### config.mk
export PLATFORM = asap7
export DESIGN_NAME = vram_text_fetch
export DESIGN_NICKNAME = d
export VERILOG_FILES = /design/src/rtl/video_pkg.sv /design/src/rtl/fetch_fifo.sv /design/src/rtl/vram_text_fetch.sv
export SDC_FILE = /design/constraint.sdc
export NUM_CORES = 1
export LEC_CHECK = 0
export BUFFER_PORTS_ARGS = -buffer_cell BUFx3_ASAP7_75t_R
export CORE_MARGIN = 1.2
export CORE_UTILIZATION = 25
export CORNER = BC
export CTS_CLUSTER_DIAMETER = 25
export DETAILED_ROUTE_END_ITERATION = 7
export GPL_TIMING_DRIVEN = 0
export PLACE_DENSITY = 0.46
export RECOVER_POWER = 100
export SYNTH_ARGS = -nofsm -noshare
export SYNTH_HDL_FRONTEND = slang
export SYNTH_SLANG_ARGS = --single-unit
export TNS_END_PERCENT = 1
### constraint.sdc
# times in ps, capacitances in fF
create_clock -name clk -period 630 [get_ports clk]
set_input_delay 31.5 -clock clk [delete_from_list [all_inputs] [get_ports clk]]
set_output_delay 31.5 -clock clk [all_outputs]
set_load 2 [all_outputs]
### src/rtl/video_pkg.sv
// Shared definitions for the text-mode fetch engine: FSM encoding, default geometry and VRAM map.
// Also holds the cell address helper shared by the character and colour reads.
package video_pkg;

  localparam int          DEF_COLS       = 40;
  localparam int          DEF_ROWS       = 25;
  localparam logic [13:0] DEF_TEXT_BASE  = 14'h3000;
  localparam logic [13:0] DEF_COLOR_BASE = 14'h3400;
  localparam int          ENTRY_W        = 22;

  typedef enum logic [1:0] {
    ST_IDLE     = 2'd0,
    ST_RD_CHAR  = 2'd1,
    ST_RD_COLOR = 2'd2,
    ST_DRAIN    = 2'd3
  } fetch_state_e;

  // Row-major cell address; the sum wraps modulo 2^14.
  function automatic logic [13:0] cell_addr(input logic [13:0] base, input logic [4:0] row,
                                            input logic [5:0] fcol, input int cols);
    return base + 14'(row) * 14'(cols) + 14'(fcol);
  endfunction

endpackage

### src/rtl/fetch_fifo.sv
// Synchronous FIFO for {col, char, color} entries with flush, count, full and empty.
// A push while full is accepted only when a pop happens in the same cycle.
module fetch_fifo #(
  parameter int DEPTH = 4,
  parameter int W     = 22
) (
  input  logic                     clk,
  input  logic                     reset,
  input  logic                     flush,
  input  logic                     push,
  input  logic [W-1:0]             wdata,
  input  logic                     pop,
  output logic [W-1:0]             rdata,
  output logic [$clog2(DEPTH):0]   count,
  output logic                     full,
  output logic                     empty
);

  localparam int AW = $clog2(DEPTH);

  logic [W-1:0]  mem_q [DEPTH];
  logic [AW-1:0] wr_ptr_q, wr_ptr_d;
  logic [AW-1:0] rd_ptr_q, rd_ptr_d;
  logic [AW:0]   count_q, count_d;
  logic          do_push, do_pop;

  assign empty = (count_q == '0);
  assign full  = (count_q == (AW+1)'(DEPTH));
  assign count = count_q;
  assign rdata = mem_q[rd_ptr_q];

  always_comb begin
    do_pop   = pop & ~empty;
    do_push  = push & (~full | do_pop);
    wr_ptr_d = wr_ptr_q;
    rd_ptr_d = rd_ptr_q;
    count_d  = count_q;
    if (flush) begin
      wr_ptr_d = '0;
      rd_ptr_d = '0;
      count_d  = '0;
    end else begin
      if (do_push) wr_ptr_d = wr_ptr_q + 1'b1;
      if (do_pop)  rd_ptr_d = rd_ptr_q + 1'b1;
      case ({do_push, do_pop})
        2'b10:   count_d = count_q + 1'b1;
        2'b01:   count_d = count_q - 1'b1;
        default: count_d = count_q;
      endcase
    end
  end

  always_ff @(posedge clk) begin
    if (reset) begin
      wr_ptr_q <= '0;
      rd_ptr_q <= '0;
      count_q  <= '0;
    end else begin
      wr_ptr_q <= wr_ptr_d;
      rd_ptr_q <= rd_ptr_d;
      count_q  <= count_d;
    end
  end

  always_ff @(posedge clk) begin
    if (do_push && !flush) mem_q[wr_ptr_q] <= wdata;
  end

endmodule

### src/rtl/vram_text_fetch.sv
// Text-row fetch engine: reads char and colour bytes per column from VRAM into an output FIFO.
// Optional VRAM_FETCH_HSCROLL_EN adds a horizontal scroll input sampled at line_start.
module vram_text_fetch
  import video_pkg::*;
#(
  parameter int          COLS       = DEF_COLS,
  parameter int          ROWS       = DEF_ROWS,
  parameter logic [13:0] TEXT_BASE  = DEF_TEXT_BASE,
  parameter logic [13:0] COLOR_BASE = DEF_COLOR_BASE,
  parameter int          FIFO_DEPTH = 4
) (
  input  logic        clk,
  input  logic        reset,
  input  logic        line_start,
  input  logic [7:0]  line_idx,
`ifdef VRAM_FETCH_HSCROLL_EN
  input  logic [5:0]  hscroll,
`endif
  output logic [13:0] vram_addr,
  input  logic [7:0]  vram_rddata,
  output logic        out_valid,
  input  logic        out_ready,
  output logic [5:0]  out_col,
  output logic [7:0]  out_char,
  output logic [7:0]  out_color,
  output logic        busy,
  output logic        overrun,
  output logic [1:0]  dbg_state
);

  // Handshake: the head entry transfers in any cycle where out_valid && out_ready are both
  // high at the clock edge; while out_valid && !out_ready the head fields hold steady.

  fetch_state_e state_q, state_d;
  logic [4:0]   row_q, row_d;
  logic [5:0]   col_q, col_d;
  logic [5:0]   fcol_q, fcol_d;
  logic [13:0]  addr_q, addr_d;
  logic [7:0]   char_q, char_d;
  logic         push_q, push_d;
  logic [5:0]   push_col_q, push_col_d;
  logic         overrun_q, overrun_d;

  logic                          flush;
  logic                          fifo_push, fifo_pop;
  logic [ENTRY_W-1:0]            fifo_wdata, fifo_rdata;
  logic [$clog2(FIFO_DEPTH):0]   fifo_count;
  logic                          fifo_full, fifo_empty;

  logic [4:0] row_in;
  logic       row_ok;
  logic [5:0] start_fcol;
  logic [5:0] fcol_inc;
  logic       gate_ok;
  logic       unused_bits;

  assign row_in      = line_idx[7:3];
  assign row_ok      = int'(row_in) < ROWS;
  assign unused_bits = ^line_idx[2:0];
`ifdef VRAM_FETCH_HSCROLL_EN
  assign start_fcol  = 6'(int'(hscroll) % COLS);
`else
  assign start_fcol  = 6'd0;
`endif
  assign fcol_inc    = (fcol_q == 6'(COLS - 1)) ? 6'd0 : fcol_q + 6'd1;
  // The entry pushed this cycle still occupies a slot, so it counts against free space.
  assign gate_ok     = !fifo_full && ((int'(fifo_count) + int'(push_q)) < FIFO_DEPTH);

  always_comb begin
    state_d    = state_q;
    row_d      = row_q;
    col_d      = col_q;
    fcol_d     = fcol_q;
    addr_d     = addr_q;
    char_d     = char_q;
    push_d     = 1'b0;
    push_col_d = push_col_q;
    overrun_d  = 1'b0;
    flush      = 1'b0;
    case (state_q)
      ST_IDLE: begin
        if (line_start && row_ok) begin
          row_d   = row_in;
          col_d   = 6'd0;
          fcol_d  = start_fcol;
          addr_d  = cell_addr(TEXT_BASE, row_in, start_fcol, COLS);
          state_d = ST_RD_CHAR;
        end
      end
      ST_RD_CHAR: begin
        if (gate_ok) begin
          addr_d  = cell_addr(COLOR_BASE, row_q, fcol_q, COLS);
          state_d = ST_RD_COLOR;
        end
      end
      ST_RD_COLOR: begin
        char_d     = vram_rddata;
        push_d     = 1'b1;
        push_col_d = col_q;
        if (col_q == 6'(COLS - 1)) begin
          state_d = ST_DRAIN;
        end else begin
          col_d   = col_q + 6'd1;
          fcol_d  = fcol_inc;
          addr_d  = cell_addr(TEXT_BASE, row_q, fcol_inc, COLS);
          state_d = ST_RD_CHAR;
        end
      end
      ST_DRAIN: begin
        if (fifo_empty && !push_q) state_d = ST_IDLE;
      end
      default: state_d = ST_IDLE;
    endcase
    // A new line while busy wins over whatever the FSM was doing.
    if (line_start && state_q != ST_IDLE) begin
      overrun_d = 1'b1;
      flush     = 1'b1;
      push_d    = 1'b0;
      if (row_ok) begin
        row_d   = row_in;
        col_d   = 6'd0;
        fcol_d  = start_fcol;
        addr_d  = cell_addr(TEXT_BASE, row_in, start_fcol, COLS);
        state_d = ST_RD_CHAR;
      end else begin
        state_d = ST_IDLE;
      end
    end
  end

  always_ff @(posedge clk) begin
    if (reset) begin
      state_q    <= ST_IDLE;
      row_q      <= '0;
      col_q      <= '0;
      fcol_q     <= '0;
      addr_q     <= '0;
      char_q     <= '0;
      push_q     <= 1'b0;
      push_col_q <= '0;
      overrun_q  <= 1'b0;
    end else begin
      state_q    <= state_d;
      row_q      <= row_d;
      col_q      <= col_d;
      fcol_q     <= fcol_d;
      addr_q     <= addr_d;
      char_q     <= char_d;
      push_q     <= push_d;
      push_col_q <= push_col_d;
      overrun_q  <= overrun_d;
    end
  end

  // The colour byte arrives the cycle after RD_COLOR and is written straight into the FIFO.
  assign fifo_push  = push_q & ~flush;
  assign fifo_wdata = {push_col_q, char_q, vram_rddata};
  assign fifo_pop   = out_valid & out_ready;

  fetch_fifo #(
    .DEPTH (FIFO_DEPTH),
    .W     (ENTRY_W)
  ) u_fifo (
    .clk   (clk),
    .reset (reset),
    .flush (flush),
    .push  (fifo_push),
    .wdata (fifo_wdata),
    .pop   (fifo_pop),
    .rdata (fifo_rdata),
    .count (fifo_count),
    .full  (fifo_full),
    .empty (fifo_empty)
  );

  assign vram_addr = addr_q;
  assign out_valid = ~fifo_empty;
  assign out_col   = fifo_empty ? 6'd0 : fifo_rdata[21:16];
  assign out_char  = fifo_empty ? 8'd0 : fifo_rdata[15:8];
  assign out_color = fifo_empty ? 8'd0 : fifo_rdata[7:0];
  assign busy      = (state_q != ST_IDLE);
  assign overrun   = overrun_q;
  assign dbg_state = state_q;

endmodule

Yosys cells after proc, flatten, opt, wreduce, memory -nomap -nowiden
Memories as Yosys holds them, arrays and structs flattened. A register that Yosys moved wholly into a read port is not among the register bits.
Cells that the tools add are included.
{"block": "classes", "addsub": 12, "multipliers": 2, "div_mod_pow": 0, "magnitude_cmp": 2, "eq_ne": 11, "shift": 0, "n_mux": 38, "bitwise": 8, "n_reduce_logical": 15}
{"operator": "14-bit 2-to-1 mux", "n": 5}
{"operator": "6-bit 2-to-1 mux", "n": 10}
{"operator": "13-bit by 12-bit adder with 14-bit output (first input constant)", "n": 3}
{"operator": "14-bit one-hot mux with 3 select lines", "n": 1}
{"operator": "14-bit by 6-bit adder with 14-bit output", "n": 2}
{"operator": "6-bit one-hot mux with 2 select lines", "n": 2}
{"operator": "5-bit 2-to-1 mux", "n": 4}
{"operator": "5-bit by 3-bit multiplier with 8-bit output (second input constant)", "n": 2}
{"operator": "8-bit 2-to-1 mux", "n": 2}
{"operator": "2-bit 2-to-1 mux", "n": 7}
{"operator": "6-bit by 1-bit adder with 6-bit output (second input constant)", "n": 2}
{"operator": "6-bit equality test (second input constant)", "n": 2}
{"operator": "3-bit inequality test (second input constant)", "n": 3}
{"operator": "2-bit one-hot mux with 4 select lines", "n": 1}
{"operator": "2-bit equality test (second input constant)", "n": 3}
{"operator": "3-bit one-hot mux with 2 select lines", "n": 1}
{"operator": "1-bit logical AND", "n": 5}
{"operator": "5-bit less-than comparator (second input constant)", "n": 1}
{"operator": "1-bit 2-to-1 mux", "n": 5}
{"operator": "2-bit by 1-bit adder with 2-bit output (second input constant)", "n": 2}
{"operator": "3-bit by 1-bit adder with 4-bit output", "n": 1}
{"operator": "1-bit bitwise AND", "n": 4}
{"operator": "2-bit by 1-bit equality test with 1-bit output (second input constant)", "n": 2}
{"operator": "4-bit by 3-bit less-than comparator with 1-bit output (second input constant)", "n": 1}
{"operator": "11 further kinds", "n": 17}
{"block": "word_totals", "regBits": 56, "latch_bits": 0, "ramBits": 88, "romBits": 0, "wordCells": 101, "memories": 1}
{"memory": "u_fifo.mem_q", "words": 4, "width": 22, "rd": 1, "rd_clocked_by_memory_dff": 1, "wr": 1, "line": "fetch_fifo.sv:21", "rtl": "logic [W-1:0] mem_q [DEPTH];"}

Depth between registers and ports, before layout
Gate-level depths: netlist of the first run.
{"block": "logic_depth", "word_depth": 9, "mapped_depth": 13}

Modules after synthesis
From an unflattened synthesis of the first run, not the netlist that was laid out.
{"block": "hier_totals", "cells_unflattened": 976, "hier_area_um2": 116.290}
{"mod": "fetch_fifo", "n_inst": 1, "cells_per_inst": 568, "area_per_inst_um2": 67.695, "seq_area_each_um2": 28.285}
{"mod": "vram_text_fetch", "n_inst": 1, "cells_per_inst": 408, "area_per_inst_um2": 48.595, "seq_area_each_um2": 14.288}

Least setup slack after synthesis of the first run
OpenSTA, ideal clock, no wires.
{"block": "synth_timing", "path_type": "reg2reg", "start": "reg row_q[2]", "end": "reg addr_q[8], in the netlist vram_addr[8]", "setup_time_ps": 9.2, "arrival_ps": 319.7, "required_time_ps": 620.8, "slack_ps": 301.1, "stages_incl_launch_ff": 11, "n_path_buf": 1, "period_less_slack_ps": 328.9, "path_cell_list": "DFFHQNx1 BUFx2 OR2x2 FAx1 INVx1 AO21x1 AO22x1 AO21x1 OR3x1 OA211x2 AO221x1"}
{"block": "synth_between", "elab_chain_len": 7, "word_cells_on_any_way": 10, "classes_between": "4 x add/sub; 1 x mul; 5 x mux"}
{"item": "start: declaration", "line": "vram_text_fetch.sv:35", "rtl": "logic [4:0] row_q, row_d;"}
{"item": "start signal: assignment", "line": "vram_text_fetch.sv:144", "rtl": "row_q <= row_d;"}
{"item": "5-bit by 3-bit multiplier with 8-bit output (*)", "line": "video_pkg.sv:21", "rtl": "return base + 14'(row) * 14'(cols) + 14'(fcol);"}
{"item": "13-bit by 12-bit adder with 14-bit output", "line": "video_pkg.sv:21"}
{"item": "14-bit by 6-bit adder with 14-bit output", "line": "video_pkg.sv:21"}
{"item": "14-bit 2-to-1 mux (on tied branches)", "line": "vram_text_fetch.sv:100, vram_text_fetch.sv:91"}
{"item": "14-bit one-hot mux with 3 select lines (*)", "line": "vram_text_fetch.sv:80", "rtl": "case (state_q)"}
{"item": "14-bit 2-to-1 mux", "line": "vram_text_fetch.sv:119", "rtl": "if (row_ok) begin"}
{"item": "14-bit 2-to-1 mux (*)", "line": "vram_text_fetch.sv:115", "rtl": "if (line_start && state_q != ST_IDLE) begin"}
{"item": "end signal: assignment", "line": "vram_text_fetch.sv:147", "rtl": "addr_q <= addr_d;"}
{"item": "end: declaration", "line": "vram_text_fetch.sv:38", "rtl": "logic [13:0] addr_q, addr_d;"}
Mark *: on every way between the ends. The rest lies on a longest branch, timed or not.
A chain may end at the register's enable or synchronous reset.

Final worst setup path of the first run
Same ends and word-level chain as after synthesis.

==> impl_metrics.yaml, run 1 <==
run_status:
  status: "complete, no violations"
place:
  gp_congestion: 0.5324
  port-buffer-count: 54
  dpl_cell_area_um2: 121.5
  dp.final_hpwl_um: 1966
cells_and_area:
  layout-drive-gt1-share_pct: 42.16
  mostFrequentLayoutCell: "DFFHQNx1"
  antennaDiodeCount: 0
  layout_common_cells: "146 x DFFHQNx1, 133 x BUFx2, 109 x INVx1, 108 x NAND2x1, 94 x OA21x2"
  final_area_um2: 129.7
  fin_nets: 1032
  syn_to_final_growth_pct: 15.60
  nFillCells: 2064
route:
  vias: 8103
  wl_m3_um: 1363
  wire_per_inst_um: 2.411
  first_iter_violations: 196
  viasPerCell: 6.902
  wl_um: 2830
  drt-pass1-iter-count: 4
  routedLengthm2_um: 1253
  drc_errors: 0
  antenna_left: 0
  route.m4.wl_um: 148
floorplanning:
  die_h_um: 23.59
  core_area_um2: 439.0
  rows: 77
  dieArea_um2: 556.4
  design.portCount: 61
  floorplan.initialDensity_pct: 25.57
  dieWidth_um: 23.59
sta:
  worst_slew_pin_slew_ps: 107.2
  drv_slew: 0
  setup_viol: 0
  fin_skew_ps: 8.618
  finalSetupTns_ps: 0
  period_needed_ps: 363.0
  finalHoldViolations: 0
  rsz0062_at_grt: "no"
  relSlewSlack_pct: 66.49
  finalCritPeriodShare_pct: 57.62
  fmax_mhz: 2755
clock_tree:
  clk_pin_slew_ps: 15
  cts_resized: 0
  root_buffer: "BUFx4"
  clk_path_buf_depth: 2
  cts-buffers-inserted: 17
  cts.sink_count: 146
  tritoncts: "done"
  htreeDepth: 4
  clkLatencyLatePin_ps: 70
setup_path:
  path_delay_family: "compound AO/OA/AOI/OAI gates"
  r2r.worst_path.cells: 10
  crit_fanout: 10
  slowest_delay_ps: 78
  cp-startpoint: "row_q[2]"
  cpMaxStageDelayCell: "FAx1"
  cp.arrival_ps: 425
  r2r_setup_slack_ps: 267
  worstSetupPathDepth: 10
  cp-start-kind: "flip-flop"
  critPathMostFrequentCell: "AO21x1"
  crit_end: "vram_addr[8]"
  critPathCaptureType: "flip-flop"
  critical_path_class: "flip-flop to flip-flop"
  required_ps: 692
  rr_startpoint: "row_q[2]"
  path_cells: "BUFx2, OR2x2, FAx1, INVx1, AO21x1, AO22x1, AO21x1, OR3x1, OA211x2, AO221x1"
  reg2reg_to: "vram_addr[8]"
  worst-path-buf-inv: 2
synth:
  syn_inst: 900
  synth_area_um2: 112.2
  synthTopCellsByArea: "DFFHQNx1 38%, OA21x2 8.5%, NAND2x1 8.3%"
  ys_types: 41
  yosysTopAreaCellShare_pct: 37.93
  ys_warn_count: 1
  synth_async_sr_flop_share_pct: 0
  avgSynthCellArea_um2: 0.1247
  yosys_most_used_dff: "DFFHQNx1"
  synth-seq-cells: 146
  yosysSeqAreaShare_pct: 37.93
  yosys.area.top_type: "DFFHQNx1"
  synth_fp_nets: 925
power:
  irDropWorstVdd_mv: 3.041
  pwr-share-seq_pct: 38.3
  leakage_nw: 90.23
  clkPwrFrac_pct: 37.4
  power.internal_mw: 0.7716
  combinationalPowerShare_pct: 24.3
  p_total_mw: 1.087
  switching_share_pct: 29.03
  p_switching_mw: 0.3157
  power.density_mw_per_mm2: 8381
global_routing:
  overflow: 0
  grt_max_degree: 17
  grt_pass1_vias: 7457
  grt_pass1_wl_um: 4287
  grt_usage_pct: 6.298
min_path:
  hold_path.class: "input port to flip-flop"
run:
  cap_violations: 0
## final cells by class
cell class                 instances  area [um2]  area share (%)
multi-input combinational        581       59.78           46.07
sequential                       146       42.57           32.81
timing repair buffer              88       6.605           5.090
buffer                            63       4.841           3.731
inverter                         110       4.841           3.731
clock buffer                      21       4.797           3.697
tap                              154       4.491           3.461
clock inverter                    11       1.823           1.405
## worst min-delay path: stages
cell,delay (ps)
BUFx3,13
AND3x1,13
XNOR2x2,17
AND2x2,14
## power groups by stage
stage / combinational [mW] / sequential, mW / clock, mW
final: 0.264 / 0.416 / 0.407
after global routing: 0.279 / 0.418 / 0.425
after CTS: 0.279 / 0.417 / 0.412
after detailed placement: 0.274 / 0.429 / 0
after global placement: 0.274 / 0.429 / 0
after floorplan: 0.203 / 0.426 / 0
## stage by stage
step | utilization [%] | worst slack [ps] | std cells | hold slack [ps]
after floorplan | - | 301.1 | 900 | 31.96
after global placement | 27.67 | 267.9 | 1108 | 36.47
final | 29.56 | 267.0 | 1174 | 6.100
after global routing | 29.56 | 255.9 | 1174 | 0.9090
after detailed placement | 27.67 | 270.0 | 1108 | 36.58
after CTS | 29.72 | 272.6 | 1173 | 0.2348
## routing by layer
metal | share of wire (%) | GRT usage [%]
M2 | 44 | 14.41
M3 | 48 | 12.34
M4 | 5.2 | 2.248
M5 | 2.3 | 1.741
M6 | 0 | 0
M7 | 0 | 0
## state kept, by name, summed over array words and instances, names as in the netlist, named ones only
signal           flops
overrun              1
u_fifo.count         3
col_q                6
fcol_q               6
row_q                5
u_fifo.wr_ptr_q      2
u_fifo.mem_q        88
push_q               1
dbg_state            2
u_fifo.rd_ptr_q      2
push_col_q           6
char_q               8
vram_addr           14
## worst min path at each step
stage                              from            endpoint  slack, ps  cells past startpoint
after detailed placement  vram_addr[12]       vram_addr[12]         37                      1
after floorplan              line_start             overrun         32                      1
after global placement    vram_addr[12]       vram_addr[12]         36                      1
after CTS                    line_start            row_q[3]        0.2                      4
after global routing        line_idx[5]            row_q[2]        0.9                      3
final                         out_ready  u_fifo.rd_ptr_q[1]          6                      4
## synthesized netlist by cell type, drive strengths merged (2+ instances only)
library cell	n
OA222	3
OAI21	9
OA211	70
FA	5
MAJ	4
AO21	43
NAND2	108
BUF	63
OR2	24
AO22	2
INV	110
AND3	31
OR3	36
AOI21	31
OAI22	4
NOR2	40
AO221	6
XOR2	2
AND2	25
AO32	4
AND4	5
XNOR2	17
OR4	7
OA21	94
DFFHQN	146
AOI211	3
## logic make-up (layout without fill, tap and decap cells)
kind of cell / Yosys count / in the layout / share of synthesized area (%)
compound gates: 275 / 275 / 27.20
flops: 146 / 146 / 37.93
buf+inv: 173 / 293 / 8.756
fa+ha+maj: 9 / 9 / 1.377
simple gates: 278 / 278 / 22.02
xor+xnor: 19 / 19 / 2.715
## what timing repair did
action | in CTS | in global routing
endpoints found under the setup margin | 0 | 0
setup buffers | 0 | 0
hold endpoints to repair | 57 | 2
hold buffers | 33 | 1
Note: power is estimated with default switching activity, not from simulation.
==> run 2: changes to the inputs <==
--- a/config.mk
+++ b/config.mk
@@ -12,7 +12,7 @@
 export CTS_CLUSTER_DIAMETER = 25
 export DETAILED_ROUTE_END_ITERATION = 7
 export GPL_TIMING_DRIVEN = 0
-export PLACE_DENSITY = 0.46
+export PLACE_DENSITY = 0.47
 export RECOVER_POWER = 100
 export SYNTH_ARGS = -nofsm -noshare
 export SYNTH_HDL_FRONTEND = slang
==> constraint.sdc (replaced) <==
# times in ps, capacitances in fF
create_clock -name clk -period 330 [get_ports clk]
set_input_delay 16.5 -clock clk [delete_from_list [all_inputs] [get_ports clk]]
set_output_delay 16.5 -clock clk [all_outputs]
set_load 2 [all_outputs]
==> impl_metrics.yaml, run 2 (same netlist as run 1, synthesis figures left out) <==
floorplanning:
  die_h_um: 23.59
  dieWidth_um: 23.59
  core_area_um2: 439.0
  floorplan.initialDensity_pct: 25.57
  rows: 77
  design.portCount: 61
  dieArea_um2: 556.4
clock_tree:
  htreeDepth: 4
  clkLatencyLatePin_ps: 67
  clk_pin_slew_ps: 13
  cts_resized: 0
  cts.sink_count: 146
  cts-buffers-inserted: 17
  tritoncts: "done"
  root_buffer: "BUFx4"
  clk_path_buf_depth: 2
cells_and_area:
  layout-drive-gt1-share_pct: 43.21
  layout.cells.non_filler: 1193
  syn_to_final_growth_pct: 17.12
  nFillCells: 2050
  layout_common_cells: "152 x BUFx2, 146 x DFFHQNx1, 109 x INVx1, 108 x NAND2x1, 94 x OA21x2"
  largest_reg_flops: 88
  top_register: "u_fifo.mem_q"
  fin_nets: 1051
  mostFrequentLayoutCell: "BUFx2"
  antennaDiodeCount: 0
  regArea_um2: 42.57
  multi_input_area_um2: 59.78
route:
  drt-pass1-iter-count: 4
  vias: 8272
  antenna_left: 0
  wire_per_inst_um: 2.355
  viasPerCell: 6.934
  first_iter_violations: 201
  routedLengthm2_um: 1227
  drc_errors: 0
  wl_um: 2810
  wl_m3_um: 1373
  route.m4.wl_um: 143
sta:
  setup_viol: 0
  fmax_mhz: 3265
  worst_slack_ps: 23.73
  hold-worst-slack_ps: 4.685
  worst_slew_pin_slew_ps: 79.73
  finalCritPeriodShare_pct: 92.81
  relSlewSlack_pct: 75.08
  rsz0062_at_grt: "no"
  drv_slew: 0
  period_needed_ps: 306.3
  fin_skew_ps: 5.041
  finalHoldViolations: 0
min_path:
  whs_path_depth: 5
  min-delay-start: "reset"
  hold_path.class: "input port to flip-flop"
  hold_end: "col_q[1]"
place:
  gp_congestion: 0.5394
  port-buffer-count: 54
  dp.final_hpwl_um: 1954
  post-place-ws_ps: -26.25
  dp.cells: 1108
global_routing:
  grt_pass1_vias: 7466
  grt_max_degree: 17
  grt_pass1_wl_um: 4218
  grt_usage_pct: 6.196
  overflow: 0
setup_path:
  cp-start-kind: "flip-flop"
  required_ps: 392
  reg2reg_to: "vram_addr[10]"
  r2r.worst_path.cells: 13
  rr_startpoint: "fcol_q[0]"
  critPathCaptureType: "flip-flop"
  crit_fanout: 8
  critical_path_class: "flip-flop to flip-flop"
  r2r_setup_slack_ps: 24
  cp.arrival_ps: 368
run_status:
  status: "complete, no violations"
run:
  cap_violations: 0
power:
  power.density_mw_per_mm2: 16090
  irDropWorstVdd_mv: 5.210
  leakage_nw: 91.84
run 2: cell types whose count changed in the layout (fill, tap and decap cells not counted):
cell	delta
BUFx2	+19
INVx5	-2
CKINVDCx6p67	+1
BUFx3	+1
BUFx12	+3
BUFx4f	-1
INVx6	+1
CKINVDCx5p33	-1
INVx8	-2
run 2: metrics by stage:
stage	instance area (um2)	util [%]	TNS [ps]	power, mW
CTS	132.1	30.10	0	2.153
global placement	121.5	27.67	-76.88	1.340
floorplan	112.2	-	0	1.201
detailed placement	121.5	27.67	-60.78	1.340
finish	131.5	29.95	0	2.115
global route	131.5	29.95	0	2.175
run 2: worst max-delay path by stage:
| stage | from | endpoint | slack, ps | depth (start not counted) |
|---|---|---|---|---|
| after floorplan | row_q[2] | vram_addr[8] | 1 | 10 |
| after global placement | row_q[2] | vram_addr[8] | -31 | 10 |
| after detailed placement | row_q[2] | vram_addr[8] | -26 | 10 |
| after CTS | fcol_q[0] | vram_addr[6] | 15 | 12 |
| after global routing | fcol_q[0] | vram_addr[6] | 12 | 12 |
| final | fcol_q[0] | vram_addr[10] | 24 | 13 |
run 2: repair_timing:
action | in CTS | in global routing
pin swaps | 0 | 1
hold endpoints to repair | 74 | 1
setup buffers | 1 | 1
hold buffers | 50 | 1
endpoints found under the setup margin | 3 | 2
run 2: power by group:
part / total, mW / switching (mW) / leakage [nW] / internal [mW]
Combinational: 0.514 / 0.227 / 63.1 / 0.287
Clock: 0.805 / 0.312 / 5.98 / 0.493
Sequential: 0.796 / 0.0459 / 22.7 / 0.750
Total: 2.12 / 0.585 / 91.8 / 1.53
run 2: area by class of cell:
type | instances | area share, %
Sequential cell | 146 | 32.39
Clock inverter | 8 | 1.120
Tap cell | 154 | 3.416
Buffer | 63 | 3.682
Timing Repair Buffer | 107 | 6.089
Multi-Input combinational cell | 581 | 45.47
Clock buffer | 24 | 4.148
Inverter | 110 | 3.682
run 2: worst max-delay path, cell delays in order (launching register included):
cell      delay [ps]
DFFHQNx1          36
BUFx2             23
NOR3x1            17
OA211x2           30
AOI21x1           14
NOR2x1            14
FAx1              25
INVx1             18
FAx1              37
OR3x1             18
AO21x1            16
OAI21x1            8
AO33x2            27
OA21x2            17
run 2: layer usage:
metal	global-route usage [%]	vias to the layer above	share of wire [%]
M1	-	3272	-
M2	14.26	4631	44
M3	12.22	299	49
M4	1.848	68	5.1
M5	1.898	2	2.3
M6	0	0	0
M7	0	-	0
